### config.mk
export PLATFORM = ihp-sg13g2
export DESIGN_NAME = muldiv_seq_flat
export DESIGN_NICKNAME = d
export VERILOG_FILES = /design/src/rtl/muldiv_if.sv /design/src/rtl/muldiv_seq.sv /design/src/flat_wrapper.sv
export SDC_FILE = /design/constraint.sdc
export NUM_CORES = 1
export LEC_CHECK = 0
export ABC_AREA = 1
export BUFFER_PORTS_ARGS = -buffer_cell sg13g2_buf_2
export CAP_MARGIN = 10
export CORE_ASPECT_RATIO = 0.8
export CORE_MARGIN = 30
export CORE_UTILIZATION = 40
export DETAILED_ROUTE_END_ITERATION = 6
export GPL_TIMING_DRIVEN = 0
export HOLD_SLACK_MARGIN = 0.1
export PLACE_DENSITY = 0.58
export SLEW_MARGIN = 25
export SYNTH_ARGS = -nofsm -noshare
export SYNTH_HDL_FRONTEND = slang
export SYNTH_SLANG_ARGS = --single-unit
### constraint.sdc
create_clock -name clk -period 3.62 [get_ports clk]
set_input_delay 0.362 -clock clk [delete_from_list [all_inputs] [get_ports clk]]
set_output_delay 0.362 -clock clk [all_outputs]
set_load 0.01 [all_outputs]
### src/rtl/muldiv_if.sv
// Request/response handshake bundle for the iterative multiply/divide sequencer.
// The master modport is the requester side and the slave modport is the sequencer side.
interface muldiv_if #(
  parameter int unsigned XLEN = 32
);
  logic            req_valid;
  logic            req_ready;
  logic [1:0]      req_op;
  logic [XLEN-1:0] req_a;
  logic [XLEN-1:0] req_b;
  logic            resp_valid;
  logic            resp_ready;
  logic [XLEN-1:0] resp_data;

  modport master (
    output req_valid, req_op, req_a, req_b, resp_ready,
    input  req_ready, resp_valid, resp_data
  );

  modport slave (
    input  req_valid, req_op, req_a, req_b, resp_ready,
    output req_ready, resp_valid, resp_data
  );
endinterface

### src/rtl/muldiv_seq.sv
// Iterative unsigned MUL/MULHU/DIVU/REMU sequencer that borrows the shared ALU for 32 cycles.
// Define MULDIV_FASTPATH_EN to short-circuit b==1 and a==0 requests straight to DONE.
module muldiv_seq #(
  parameter int unsigned XLEN = 32
) (
  input  logic            clk,
  input  logic            rst,
  muldiv_if.slave         bus,
  output logic            busy,
  output logic [XLEN-1:0] alu_a,
  output logic [XLEN-1:0] alu_b,
  output logic [3:0]      alu_op,
  input  logic [XLEN-1:0] alu_result
);

  typedef enum logic [1:0] {StIdle, StRun, StDone} state_e;

  localparam logic [3:0] AluAdd = 4'b0000;
  localparam logic [3:0] AluSub = 4'b0001;

  state_e          state_q, state_d;
  logic [1:0]      op_q, op_d;
  logic [4:0]      cnt_q, cnt_d;
  // hi/lo hold {hi,lo} for multiply and {rem,quo} for divide; opnd is mcand or divisor.
  logic [XLEN-1:0] hi_q, hi_d;
  logic [XLEN-1:0] lo_q, lo_d;
  logic [XLEN-1:0] opnd_q, opnd_d;
  logic [XLEN-1:0] resp_q, resp_d;

  logic            short_hit;
  logic [XLEN-1:0] short_val;
  logic [XLEN:0]   sh;
  logic            carry;
  logic            q_bit;

  // Requests that resolve without iterating; divide-by-zero always wins.
  always_comb begin
    short_hit = 1'b0;
    short_val = {XLEN{1'b0}};
    if (bus.req_op[1] && (bus.req_b == {XLEN{1'b0}})) begin
      short_hit = 1'b1;
      short_val = bus.req_op[0] ? bus.req_a : {XLEN{1'b1}};
    end
`ifdef MULDIV_FASTPATH_EN
    else if (bus.req_b == {{(XLEN-1){1'b0}}, 1'b1}) begin
      short_hit = 1'b1;
      short_val = bus.req_op[0] ? {XLEN{1'b0}} : bus.req_a;
    end else if (bus.req_a == {XLEN{1'b0}}) begin
      short_hit = 1'b1;
      short_val = {XLEN{1'b0}};
    end
`endif
  end

  always_comb begin
    state_d = state_q;
    op_d    = op_q;
    cnt_d   = cnt_q;
    hi_d    = hi_q;
    lo_d    = lo_q;
    opnd_d  = opnd_q;
    resp_d  = resp_q;
    alu_a   = {XLEN{1'b0}};
    alu_b   = {XLEN{1'b0}};
    alu_op  = AluAdd;
    sh      = {hi_q, lo_q[XLEN-1]};
    carry   = 1'b0;
    q_bit   = 1'b0;

    unique case (state_q)
      StIdle: begin
        if (bus.req_valid) begin
          op_d  = bus.req_op;
          cnt_d = 5'd0;
          hi_d  = {XLEN{1'b0}};
          if (bus.req_op[1]) begin
            lo_d   = bus.req_a;
            opnd_d = bus.req_b;
          end else begin
            lo_d   = bus.req_b;
            opnd_d = bus.req_a;
          end
          if (short_hit) begin
            state_d = StDone;
            resp_d  = short_val;
          end else begin
            state_d = StRun;
          end
        end
      end
      StRun: begin
        if (!op_q[1]) begin
          alu_a  = hi_q;
          alu_b  = lo_q[0] ? opnd_q : {XLEN{1'b0}};
          alu_op = AluAdd;
          carry  = (alu_result < alu_a);
          hi_d   = {carry, alu_result[XLEN-1:1]};
          lo_d   = {alu_result[0], lo_q[XLEN-1:1]};
        end else begin
          alu_a  = sh[XLEN-1:0];
          alu_b  = opnd_q;
          alu_op = AluSub;
          // 33-bit compare: the shifted remainder can exceed 32 bits.
          q_bit  = (sh >= {1'b0, opnd_q});
          hi_d   = q_bit ? alu_result : sh[XLEN-1:0];
          lo_d   = {lo_q[XLEN-2:0], q_bit};
        end
        cnt_d = cnt_q + 5'd1;
        if (cnt_q == 5'd31) begin
          state_d = StDone;
          // op[0] selects the upper word (MULHU) or remainder (REMU).
          resp_d  = op_q[0] ? hi_d : lo_d;
        end
      end
      StDone: begin
        if (bus.resp_ready) begin
          state_d = StIdle;
        end
      end
      default: state_d = StIdle;
    endcase
  end

  always_ff @(posedge clk) begin
    if (rst) begin
      state_q <= StIdle;
      op_q    <= 2'b00;
      cnt_q   <= 5'd0;
      hi_q    <= {XLEN{1'b0}};
      lo_q    <= {XLEN{1'b0}};
      opnd_q  <= {XLEN{1'b0}};
      resp_q  <= {XLEN{1'b0}};
    end else begin
      state_q <= state_d;
      op_q    <= op_d;
      cnt_q   <= cnt_d;
      hi_q    <= hi_d;
      lo_q    <= lo_d;
      opnd_q  <= opnd_d;
      resp_q  <= resp_d;
    end
  end

  assign bus.req_ready  = (state_q == StIdle);
  assign bus.resp_valid = (state_q == StDone);
  assign bus.resp_data  = resp_q;
  assign busy           = (state_q != StIdle);

endmodule

### src/flat_wrapper.sv
// flat-port wrapper written by rule: the top's interface ports become plain ports
module muldiv_seq_flat 
#(
  parameter int unsigned XLEN = 32
)
  (clk, rst, busy, alu_a, alu_b, alu_op, alu_result, bus_req_valid, bus_req_op, bus_req_a, bus_req_b, bus_resp_ready, bus_req_ready, bus_resp_valid, bus_resp_data);
  muldiv_if #(.XLEN(XLEN)) bus_i ();
  input  logic clk;
  input  logic rst;
  output logic busy;
  output logic [XLEN-1:0] alu_a;
  output logic [XLEN-1:0] alu_b;
  output logic [3:0] alu_op;
  input  logic [XLEN-1:0] alu_result;
  input wire logic [$bits(bus_i.req_valid)-1:0] bus_req_valid;
  input wire logic [$bits(bus_i.req_op)-1:0] bus_req_op;
  input wire logic [$bits(bus_i.req_a)-1:0] bus_req_a;
  input wire logic [$bits(bus_i.req_b)-1:0] bus_req_b;
  input wire logic [$bits(bus_i.resp_ready)-1:0] bus_resp_ready;
  output wire logic [$bits(bus_i.req_ready)-1:0] bus_req_ready;
  output wire logic [$bits(bus_i.resp_valid)-1:0] bus_resp_valid;
  output wire logic [$bits(bus_i.resp_data)-1:0] bus_resp_data;
  assign bus_i.req_valid = bus_req_valid;
  assign bus_i.req_op = bus_req_op;
  assign bus_i.req_a = bus_req_a;
  assign bus_i.req_b = bus_req_b;
  assign bus_i.resp_ready = bus_resp_ready;
  assign bus_req_ready = bus_i.req_ready;
  assign bus_resp_valid = bus_i.resp_valid;
  assign bus_resp_data = bus_i.resp_data;
  muldiv_seq #(.XLEN(XLEN)) u_core (.clk(clk), .rst(rst), .bus(bus_i), .busy(busy), .alu_a(alu_a), .alu_b(alu_b), .alu_op(alu_op), .alu_result(alu_result));
endmodule
Yosys cells after proc, flatten, opt, wreduce, memory -nomap -nowiden. Cells that the tools add are included.

Bits of input ports: 102. Register bits: 137. Output and inout port bits: 103. Word-level logic and storage cells: 57.

Add/sub/neg operators: 1. Eq/ne operators: 7. Reduce and logical (&&, ||, !) cells: 9. Order comparisons: 2. Muxes and demuxes: 31.

Operators by type and width (number): $mux W32 (18); $pmux W32 S2 (3); $ge A33 B32 Y1 (1); $logic_not A32 Y1 (1); $lt A32 B32 Y1 (1); $pmux W5 S2 (1); $mux W2 (4); $pmux W2 S3 (1); $add A5 B1 Y5 const B (1); $eq A5 B5 Y1 const B (1); $mux W5 (1); $mux W4 (1); $ne A2 B1 Y1 const B (2); $ne A2 B2 Y1 const B (2); $reduce_and A2 Y1 (2); $reduce_and A4 Y1 (1); $reduce_bool A2 Y1 (2); $reduce_and A3 Y1 (1); $eq A2 B1 Y1 const B (1); $eq A2 B2 Y1 const B (1); $logic_not A2 Y1 (1); $mux W1 (2); $logic_and A1 B1 Y1 (1).

Depth between registers and ports, before layout. Gate-level depths: netlist (run 1).

Word-level depth: 6. Gate-level depth with buffers: 26.

Least setup slack after synthesis (run 1). Ideal clock, no wire load.

Kind: reg-to-reg. Start point: reg u_core.hi_q[15]. End point: reg u_core.hi_q[4]. Slack: 2.044 ns. Library setup time: 0.128 ns. Arrival: 1.447 ns. Data required time: 3.492 ns. Cell stages (with the launch flop): 20. Cell sequence: dfrbpq_1 > buf_8 > nor2_1 > nor4_2 > nand3_1 > nor4_2 > nand2_1 > nand2_1 > nand2_2 > nand2_2 > nand2_2 > nand2_2 > buf_8 > nand2_2 > buf_8 > nand2_2 > nand2_2 > nand2_1 > nand2_2 > a21oi_2.

Longest elaborated chain between the ends: 4.

RTL lines: from (decl) (RTL line muldiv_seq.sv:25) `logic [XLEN-1:0] hi_q, hi_d;`; from (signal assigned) (RTL line muldiv_seq.sv:129) `hi_q <= {XLEN{1'b0}};`; from (signal assigned) (RTL line muldiv_seq.sv:137) `hi_q <= hi_d;`; $ge A33 B32 Y1 (RTL line muldiv_seq.sv:104) `q_bit = (sh >= {1'b0, opnd_q});`; $mux W32 (RTL line muldiv_seq.sv:105) `hi_d = q_bit ? alu_result : sh[XLEN-1:0];`; $mux W32 (RTL line muldiv_seq.sv:92) `if (!op_q[1]) begin`; $pmux W32 S2 (RTL line muldiv_seq.sv:70) `unique case (state_q)`.

Every way passes these cells. A chain may end at the register's enable or synchronous reset.

Worst setup path after layout (run 1).
Start point: reg u_core.state_q[0]. End point: out alu_a[28].

Longest elaborated chain between the ends: 2.

RTL lines: from (decl) (RTL line muldiv_seq.sv:21) `state_e state_q, state_d;`; from (signal assigned) (RTL line muldiv_seq.sv:126) `state_q <= StIdle;`; from (signal assigned) (RTL line muldiv_seq.sv:134) `state_q <= state_d;`; $eq A2 B1 Y1 (RTL line muldiv_seq.sv:70); $mux W32 (RTL line muldiv_seq.sv:70); to (decl) (RTL line flat_wrapper.sv:11) `output logic [XLEN-1:0] alu_a;`.

Every way passes these cells.

==> metrics.cfg, run 1 <==
[synthesis]
synth.distinct_cells = 28
yosysSeqAreaShare = 0.332
yosys_warnings = 1
syn_inst = 1721
ys_ff_latch = 137
syn_area_mm2 = 0.0202
syn_avg_cell_area_um2 = 11.7

[grt]
grt_overflow = 0
grt_start_max_net_pins = 17
grtUsagemetal4 = 0.00767
use_metal3 = 0.201
busiest_layer = Metal2
grt.total_usage = 0.116
antenna_found_initial = 0
grt_pass1_vias = 13100
grt_first_pass_wirelength_um = 104000
use_metal2 = 0.259

[clocking]
cts-resized-gates = 0
cts_setup_buffers = 0
h-tree-depth = 5
cts_root_buf = buf_8
postCtsHoldBufs = 0
clk_pin_slew_worst_paths_ns = 0.03
cts_tree = done
clock_sinks = 137
cts_made_buffers = 49
clk_latency_ns = 0.38
cts_buffer_depth = 3

[layout]
final_cell_mix = nand2_1, inv_1, buf_1, buf_2, a21oi_1
final_common_cell = nand2_1
ff_latch_area_mm2 = 0.00671
diodes = 0
drive_gt1_frac = 0.208
fin_nets = 2319
fill_cells = 3187
syn2layout_area_growth_pct = 25.5
layout.cells.non_filler = 2224
multi_input_area_mm2 = 0.0111

[pwr]
ir_worst_vdd_mv = 9.21
switching_share = 0.387
seqPwrFrac = 0.346
switchingPower_w = 0.00324
p_clk_frac = 0.233
combPwrFrac = 0.421
leakage_nw = 1650
p_per_area_mw_per_mm2 = 330
p_int_w = 0.00512

[timing]
worst_pin_slew_ns = 0.517
min_period_over_period = 0.795
clock_skew_ns = 0.00933
fmax_mhz = 348
finalCriticalPeriod_ns = 2.88
max_slew_margin = 0.794
fanout_violations = 1
hold_viol_final = 0
setup-tns-final_ns = 0
rsz0062_at_grt = false
slew_viol_final = 0
setup_violations = 0
layout_setup_ws_ns = 0.744

[flow_run]
max-cap-violations = 0

[worst_setup_path]
cp.arrival_ns = 2.51
critPathSlowestCell = buf_1
crit_type = flip-flop to output port
crit_fanout = 8
crit_required_ns = 3.26
crit_path_cell_trace = inv_1 > nor2_1 > buf_1 > inv_1 > buf_1 > buf_1 > buf_1 > buf_1 > buf_1 > buf_1 > a21oi_1 > buf_2
endpoint_kind = output port
cp-start-kind = flip-flop
critPathMaxStageDelay_ns = 0.31
cpMostUsedCell = buf_1

[floorplan]
nWellTaps = 0
die_w_um = 311
boundaryPins = 205
die_area_mm2 = 0.0812
core_mm2 = 0.0502
start_util = 0.402
die_h_um = 261
rows = 53

[placed_design]
place_inst = 2166
portBuffers = 198
dp_hpwl_um = 63500
place.gp.congestion = 0.595
place_ws_ns = 1.06

[drt]
wire_per_inst_um = 33.3
drtIter0Drc = 1116
vias = 13400
route.detailed.drc = 0
drtAntennaViolNets = 0
totalWireLength_um = 74100
routed_via_density = 6.01
firstDrtPassIters = 5

[run_status]
run_status = finished with violations
violations = max-fanout violations

[hold_path]
min_path_type = input port to flip-flop

-- path summary, 6_finish.rpt --
path	cells after the start	slack (ns)	from	to
worst max register to register	27	1.09	u_core.lo_q[31]	u_core.bus.resp_data[16]
worst min-delay path	3	0.23	bus_resp_ready	u_core.state_q[1]
worst max-delay path	12	0.74	u_core.state_q[0]	alu_a[28]
worst min register to register	2	0.28	u_core.cnt_q[2]	u_core.cnt_q[2]
-- worst max-delay path, delay by kind of cell, from the launching register on --
family,cells,cell delay [ns]
AOI/OAI and AO/OA,1,0.12
buffers and inverters,10,1.80
DFF,1,0.19
and+or+nand+nor,1,0.03
-- power by group through the flow --
stage                     Clock (W)  Sequential (W)  Combinational, W
after floorplan                   0         0.00289           0.00204
after global placement            0         0.00290           0.00320
after detailed placement          0         0.00291           0.00345
after CTS                   0.00194         0.00290           0.00347
after global routing        0.00203         0.00293           0.00384
final                       0.00195         0.00290           0.00352
-- Yosys cell counts --
library cell | n | area share
a21oi_1 | 188 | 0.084
a21oi_2 | 60 | 0.043
a221oi_1 | 32 | 0.023
a22oi_1 | 24 | 0.013
and3_1 | 2 | 0.0013
buf_1 | 118 | 0.042
buf_2 | 13 | 0.0058
buf_4 | 5 | 0.0036
buf_8 | 6 | 0.0070
dfrbpq_1 | 137 | 0.33
inv_1 | 220 | 0.059
inv_2 | 1 | 0.00036
inv_4 | 1 | 0.00054
nand2_1 | 396 | 0.14
nand2_2 | 126 | 0.068
nand2b_1 | 11 | 0.0049
nand3_1 | 52 | 0.023
nand3b_1 | 2 | 0.0013
nand4_1 | 10 | 0.0054
nor2_1 | 72 | 0.026
nor2b_1 | 8 | 0.0036
nor3_1 | 49 | 0.022
nor4_1 | 13 | 0.0070
nor4_2 | 3 | 0.0032
o21ai_1 | 169 | 0.076
tiehi | 1 | 0.00036
tielo | 1 | 0.00036
xor2_1 | 1 | 0.00072
-- registers in the layout, summed over array words and instances, names as in the netlist --
register              flops
u_core.bus.resp_data     32
u_core.hi_q              32
u_core.lo_q              32
u_core.opnd_q            32
u_core.cnt_q              5
u_core.op_q               2
u_core.state_q            2
-- metal layers --
layer | vias to the layer above | wire (µm) | share of wire
Metal2 | 6118 | 33100 | 0.45
Metal3 | 639 | 35200 | 0.47
Metal5 | - | 762 | 0.010
Metal4 | 45 | 5060 | 0.068
Metal1 | 6563 | - | -
-- metrics by stage --
step,hold WS (ns),cell area [µm²],power [W],utilization
5_1_grt,0.227,25300,0.00880,0.505
4_1_cts,0.209,25300,0.00831,0.505
3_3_place_gp,0.274,23000,0.00610,0.458
6_report,0.232,25300,0.00836,0.505
2_1_floorplan,0.265,21200,0.00493,-
3_5_place_dp,0.277,23800,0.00637,0.474
-- area by class of cell --
type | count | area share
clock inverters | 9 | 0.00193
inverters | 222 | 0.0480
flip-flops and latches | 137 | 0.265
plain buffers | 142 | 0.0469
multi-input cells | 1218 | 0.437
tie cells | 140 | 0.0401
clock buffers | 49 | 0.0593
repair buffers | 307 | 0.102
-- kinds of logic (layout without fill, tap and decap cells) --
group | count (synthesis) | after routing | share of synthesized area
compound gates | 473 | 473 | 0.239
buf+inv | 364 | 729 | 0.119
other cells | 2 | 140 | 0.000718
flops | 137 | 137 | 0.332
simple gates | 744 | 744 | 0.308
xor+xnor | 1 | 1 | 0.000718
Note: power is estimated with default switching activity, not from simulation.
==> inputs of run 2 (changes only) <==
clock period = 3 ns   (was 3.62 ns; I/O delays follow)
==> metrics.cfg, run 2 (synthesized netlist as in run 1, its figures left out) <==
[run_status]
run_status = finished with violations
violations = max-fanout violations

[timing]
worst_pin_slew_ns = 0.517
min_period_over_period = 0.912
fmax_mhz = 366
slew_viol_final = 0
hold_viol_final = 0
setup_violations = 0
max_slew_margin = 0.794
rsz0062_at_grt = false
finalCriticalPeriod_ns = 2.73
whs_ns = 0.171
setup-tns-final_ns = 0
clock_skew_ns = 0.0101
fanout_violations = 1

[clocking]
postCtsHoldBufs = 0
cts_made_buffers = 49
cts_setup_buffers = 0
clk_latency_ns = 0.38
cts-resized-gates = 0
cts_root_buf = buf_8
cts_buffer_depth = 3
clock_sinks = 137
h-tree-depth = 5
clk_pin_slew_worst_paths_ns = 0.03
cts_tree = done

[hold_path]
min_path_type = input port to flip-flop

[grt]
grt_overflow = 0
use_metal2 = 0.259
antenna_found_initial = 0
grt_pass1_vias = 13100
use_metal3 = 0.201
busiest_layer = Metal2
grtUsagemetal4 = 0.00767
grt.total_usage = 0.116
grt_first_pass_wirelength_um = 104000
grt_start_max_net_pins = 17

[worst_setup_path]
crit_end = alu_a[28]
crit_path_cell_trace = inv_1 > nor2_1 > buf_1 > inv_2 > buf_1 > buf_1 > buf_1 > buf_1 > buf_1 > buf_1 > a21oi_1 > buf_2
cpMostUsedCell = buf_1
critPathSlowestCell = buf_1
crit_fanout = 8
r2r_setup_slack_ns = 0.47
r2r-end = u_core.bus.resp_data[16]
crit_type = flip-flop to output port
endpoint_kind = output port
critPathMaxStageDelay_ns = 0.26
crit_path_start = u_core.state_q[0]
worstRegToRegCells = 27
crit_required_ns = 2.70
cp-start-kind = flip-flop
rr_startpoint = u_core.lo_q[31]
cp.arrival_ns = 2.43

[layout]
syn2layout_area_growth_pct = 25.5
final_cell_mix = nand2_1, inv_1, buf_1, buf_2, a21oi_1
final_common_cell = nand2_1
fin_nets = 2319
diodes = 0
drive_gt1_frac = 0.208
fill_cells = 3187

[floorplan]
die_area_mm2 = 0.0812
die_w_um = 311
nWellTaps = 0
start_util = 0.402
die_h_um = 261
boundaryPins = 205
rows = 53
core_mm2 = 0.0502

[pwr]
ir_worst_vdd_mv = 11.1
leakage_nw = 1650
p_per_area_mw_per_mm2 = 398

[drt]
totalWireLength_um = 74100
firstDrtPassIters = 5
route.detailed.drc = 0
drtIter0Drc = 1116
vias = 13400
routed_via_density = 6.01
drtAntennaViolNets = 0
wire_per_inst_um = 33.3

[placed_design]
portBuffers = 198
dp_hpwl_um = 63500
place.gp.congestion = 0.595

[flow_run]
max-cap-violations = 0

run 2: cell types whose count changed in the layout (fill, tap and decap cells not counted):
| cell | previous run | this run |
|---|---|---|
| inv_1 | 229 | 228 |
| inv_2 | 1 | 2 |
run 2: how the worst min path moves through the flow:
stage                     from           endpoint  slack, ns  depth (start not counted)
2_1_floorplan  u_core.cnt_q[2]    u_core.cnt_q[2]       0.26                          2
6_report        bus_resp_ready  u_core.state_q[1]       0.17                          3
5_1_grt         bus_resp_ready  u_core.state_q[1]       0.16                          3
3_3_place_gp   u_core.cnt_q[2]    u_core.cnt_q[2]       0.27                          2
3_5_place_dp   u_core.cnt_q[2]    u_core.cnt_q[2]       0.28                          2
4_1_cts         bus_resp_ready  u_core.state_q[1]       0.15                          3
run 2: metrics by stage:
stage	worst slack (ns)	power (W)	utilization	instance area [µm²]	instances
after floorplan	1.42	0.00595	-	21200	1859
after global placement	0.737	0.00736	0.458	23000	2057
after detailed placement	0.445	0.00768	0.474	23800	2166
after CTS	0.207	0.0100	0.505	25300	2224
after global routing	0.0770	0.0106	0.505	25300	2224
final	0.265	0.0101	0.505	25300	2224
run 2: metal layers:
| metal | wire, µm | share of wire | vias to the layer above |
|---|---|---|---|
| Metal1 | - | - | 6564 |
| Metal2 | 33000 | 0.45 | 6118 |
| Metal3 | 35200 | 0.47 | 644 |
| Metal4 | 5130 | 0.069 | 45 |
| Metal5 | 760 | 0.010 | - |
run 2: layout make-up:
type	count	area (µm²)	area share
sequential	137	6710	0.265
tie	140	1020	0.0401
clock buffer	49	1500	0.0593
multi-input combinational	1218	11100	0.437
buffer	142	1190	0.0469
clock inverter	9	49.0	0.00193
inverter	222	1220	0.0480
timing repair buffer	307	2590	0.102
run 2: critical path, delay by kind of cell, from the launching register on:
family | cells | cell delay, ns
AOI/OAI and AO/OA | 1 | 0.17
buffers and inverters | 10 | 1.65
DFF | 1 | 0.19
and+or+nand+nor | 1 | 0.05
run 2: report_power, final:
| part | internal, W | switching, W |
|---|---|---|
| sequential | 0.00329 | 0.000203 |
| clock | 0.00159 | 0.000761 |
| combinational | 0.00130 | 0.00294 |
==> inputs of run 3 (changes only) <==
PLACE_DENSITY = default   (was 0.58)
PLACE_DENSITY_LB_ADDON = 0.2   (was default)
==> metrics.cfg, run 3 (synthesized netlist as in run 1, its figures left out) <==
[run_status]
run_status = finished with violations
violations = max-fanout violations

[clocking]
h-tree-depth = 5
postCtsHoldBufs = 0
cts-resized-gates = 0
cts_made_buffers = 49
cts_root_buf = buf_8
clock_sinks = 137
cts_tree = done
clk_latency_ns = 0.38
cts_setup_buffers = 0
cts_buffer_depth = 3
clk_pin_slew_worst_paths_ns = 0.03

[grt]
grt_first_pass_wirelength_um = 102000
grt_pass1_vias = 13100
grt_overflow = 0
antenna_found_initial = 0
grt.total_usage = 0.113
grt_start_max_net_pins = 17

[drt]
vias = 13500
wire_per_inst_um = 32.4
route.detailed.drc = 0
routed_via_density = 6.05
drtAntennaViolNets = 0
firstDrtPassIters = 5
drtIter0Drc = 1206
totalWireLength_um = 72100

[placed_design]
placed_area_mm2 = 0.0238
portBuffers = 198
dp_hpwl_um = 61800
place_ws_ns = 0.558
place.gp.congestion = 0.576

[pwr]
leakage_nw = 1650
p_per_area_mw_per_mm2 = 396
switchingPower_w = 0.00386
seqPwrFrac = 0.349
p_int_w = 0.00618
switching_share = 0.384
ir_worst_vdd_mv = 7.96
finalPower_w = 0.0100
combPwrFrac = 0.419
p_clk_frac = 0.232

[layout]
ff_latch_area_mm2 = 0.00671
final_cell_mix = nand2_1, inv_1, buf_1, buf_2, a21oi_1
final_common_cell = nand2_1
final_area_mm2 = 0.0253
multi_input_area_mm2 = 0.0111
fin_nets = 2319
fill_cells = 3182
diodes = 0
drive_gt1_frac = 0.208
syn2layout_area_growth_pct = 25.5

[timing]
rsz0062_at_grt = false
finalCriticalPeriod_ns = 2.87
whs_ns = 0.149
fanout_violations = 1
max_slew_margin = 0.811
layout_setup_ws_ns = 0.126
fmax_mhz = 348
hold_viol_final = 0
clock_skew_ns = 0.0197
min_period_over_period = 0.958
worst_pin_slew_ns = 0.474
slew_viol_final = 0
setup_violations = 0
setup-tns-final_ns = 0

[floorplan]
die_w_um = 311
nWellTaps = 0
start_util = 0.402
rows = 53
die_area_mm2 = 0.0812
die_h_um = 261
core_mm2 = 0.0502
boundaryPins = 205

[worst_setup_path]
cp.depth = 12
cp_top_family = buffers and inverters
cp-start-kind = flip-flop
cpMostUsedCell = buf_1
critPathSlowestCell = buf_1
cp.arrival_ns = 2.57
crit_required_ns = 2.70
endpoint_kind = output port
crit_path_cell_trace = inv_1 > nor2_1 > buf_1 > inv_1 > buf_1 > buf_1 > buf_1 > buf_1 > buf_1 > buf_1 > a21oi_1 > buf_2
critPathMaxStageDelay_ns = 0.26
worstRegToRegCells = 27
cp_num_buf_inv = 10
crit_type = flip-flop to output port
crit_fanout = 8

[flow_run]
max-cap-violations = 0

[hold_path]
min_path_cells = 3
min_path_type = input port to flip-flop

## run 3: changes by cell type in the layout (fill, tap and decap cells not counted)
| cell | delta |
|---|---|
| inv_1 | +1 |
| inv_2 | -1 |
## run 3: worst min-delay path, delay by kind of cell
kind | cells | cell delay [ns]
buffers and inverters | 1 | 0.06
AO/OA/AOI/OAI | 1 | 0.06
AND/OR/NAND/NOR | 1 | 0.07
## run 3: power groups by stage
stage               Sequential [W]  Combinational, W  Clock (W)
global placement           0.00351           0.00379          0
finish                     0.00350           0.00421    0.00233
global route               0.00354           0.00459    0.00243
CTS                        0.00350           0.00415    0.00233
floorplan                  0.00349           0.00246          0
detailed placement         0.00352           0.00412          0
## run 3: final timing paths
path,from,endpoint,slack [ns]
worst max-delay path,u_core.state_q[0],alu_a[29],0.13
worst min-delay path,bus_resp_ready,u_core.state_q[1],0.15
worst max register to register,u_core.lo_q[31],u_core.bus.resp_data[13],0.54
worst min register to register,u_core.cnt_q[2],u_core.cnt_q[2],0.29
## run 3: cell type report
type	instances	share of cell area
Inverter	222	0.0480
Timing Repair Buffer	307	0.102
Clock inverter	9	0.00193
Tie cell	140	0.0401
Multi-Input combinational cell	1218	0.437
Sequential cell	137	0.265
Clock buffer	49	0.0593
Buffer	142	0.0469
## run 3: per-stage QoR
stage | cells | util
after CTS | 2224 | 0.505
after floorplan | 1859 | -
after global routing | 2224 | 0.505
after detailed placement | 2166 | 0.474
final | 2224 | 0.505
after global placement | 2057 | 0.458
## run 3: metal layers
layer   vias up  part of all wire  global-route usage  wire length, µm
Metal1     6579                 -                   -                -
Metal2     6070              0.44               0.253            31500
Metal3      769              0.47               0.196            34100
Metal4       39             0.085              0.0103             6140
Metal5        -            0.0049            0.000711              356
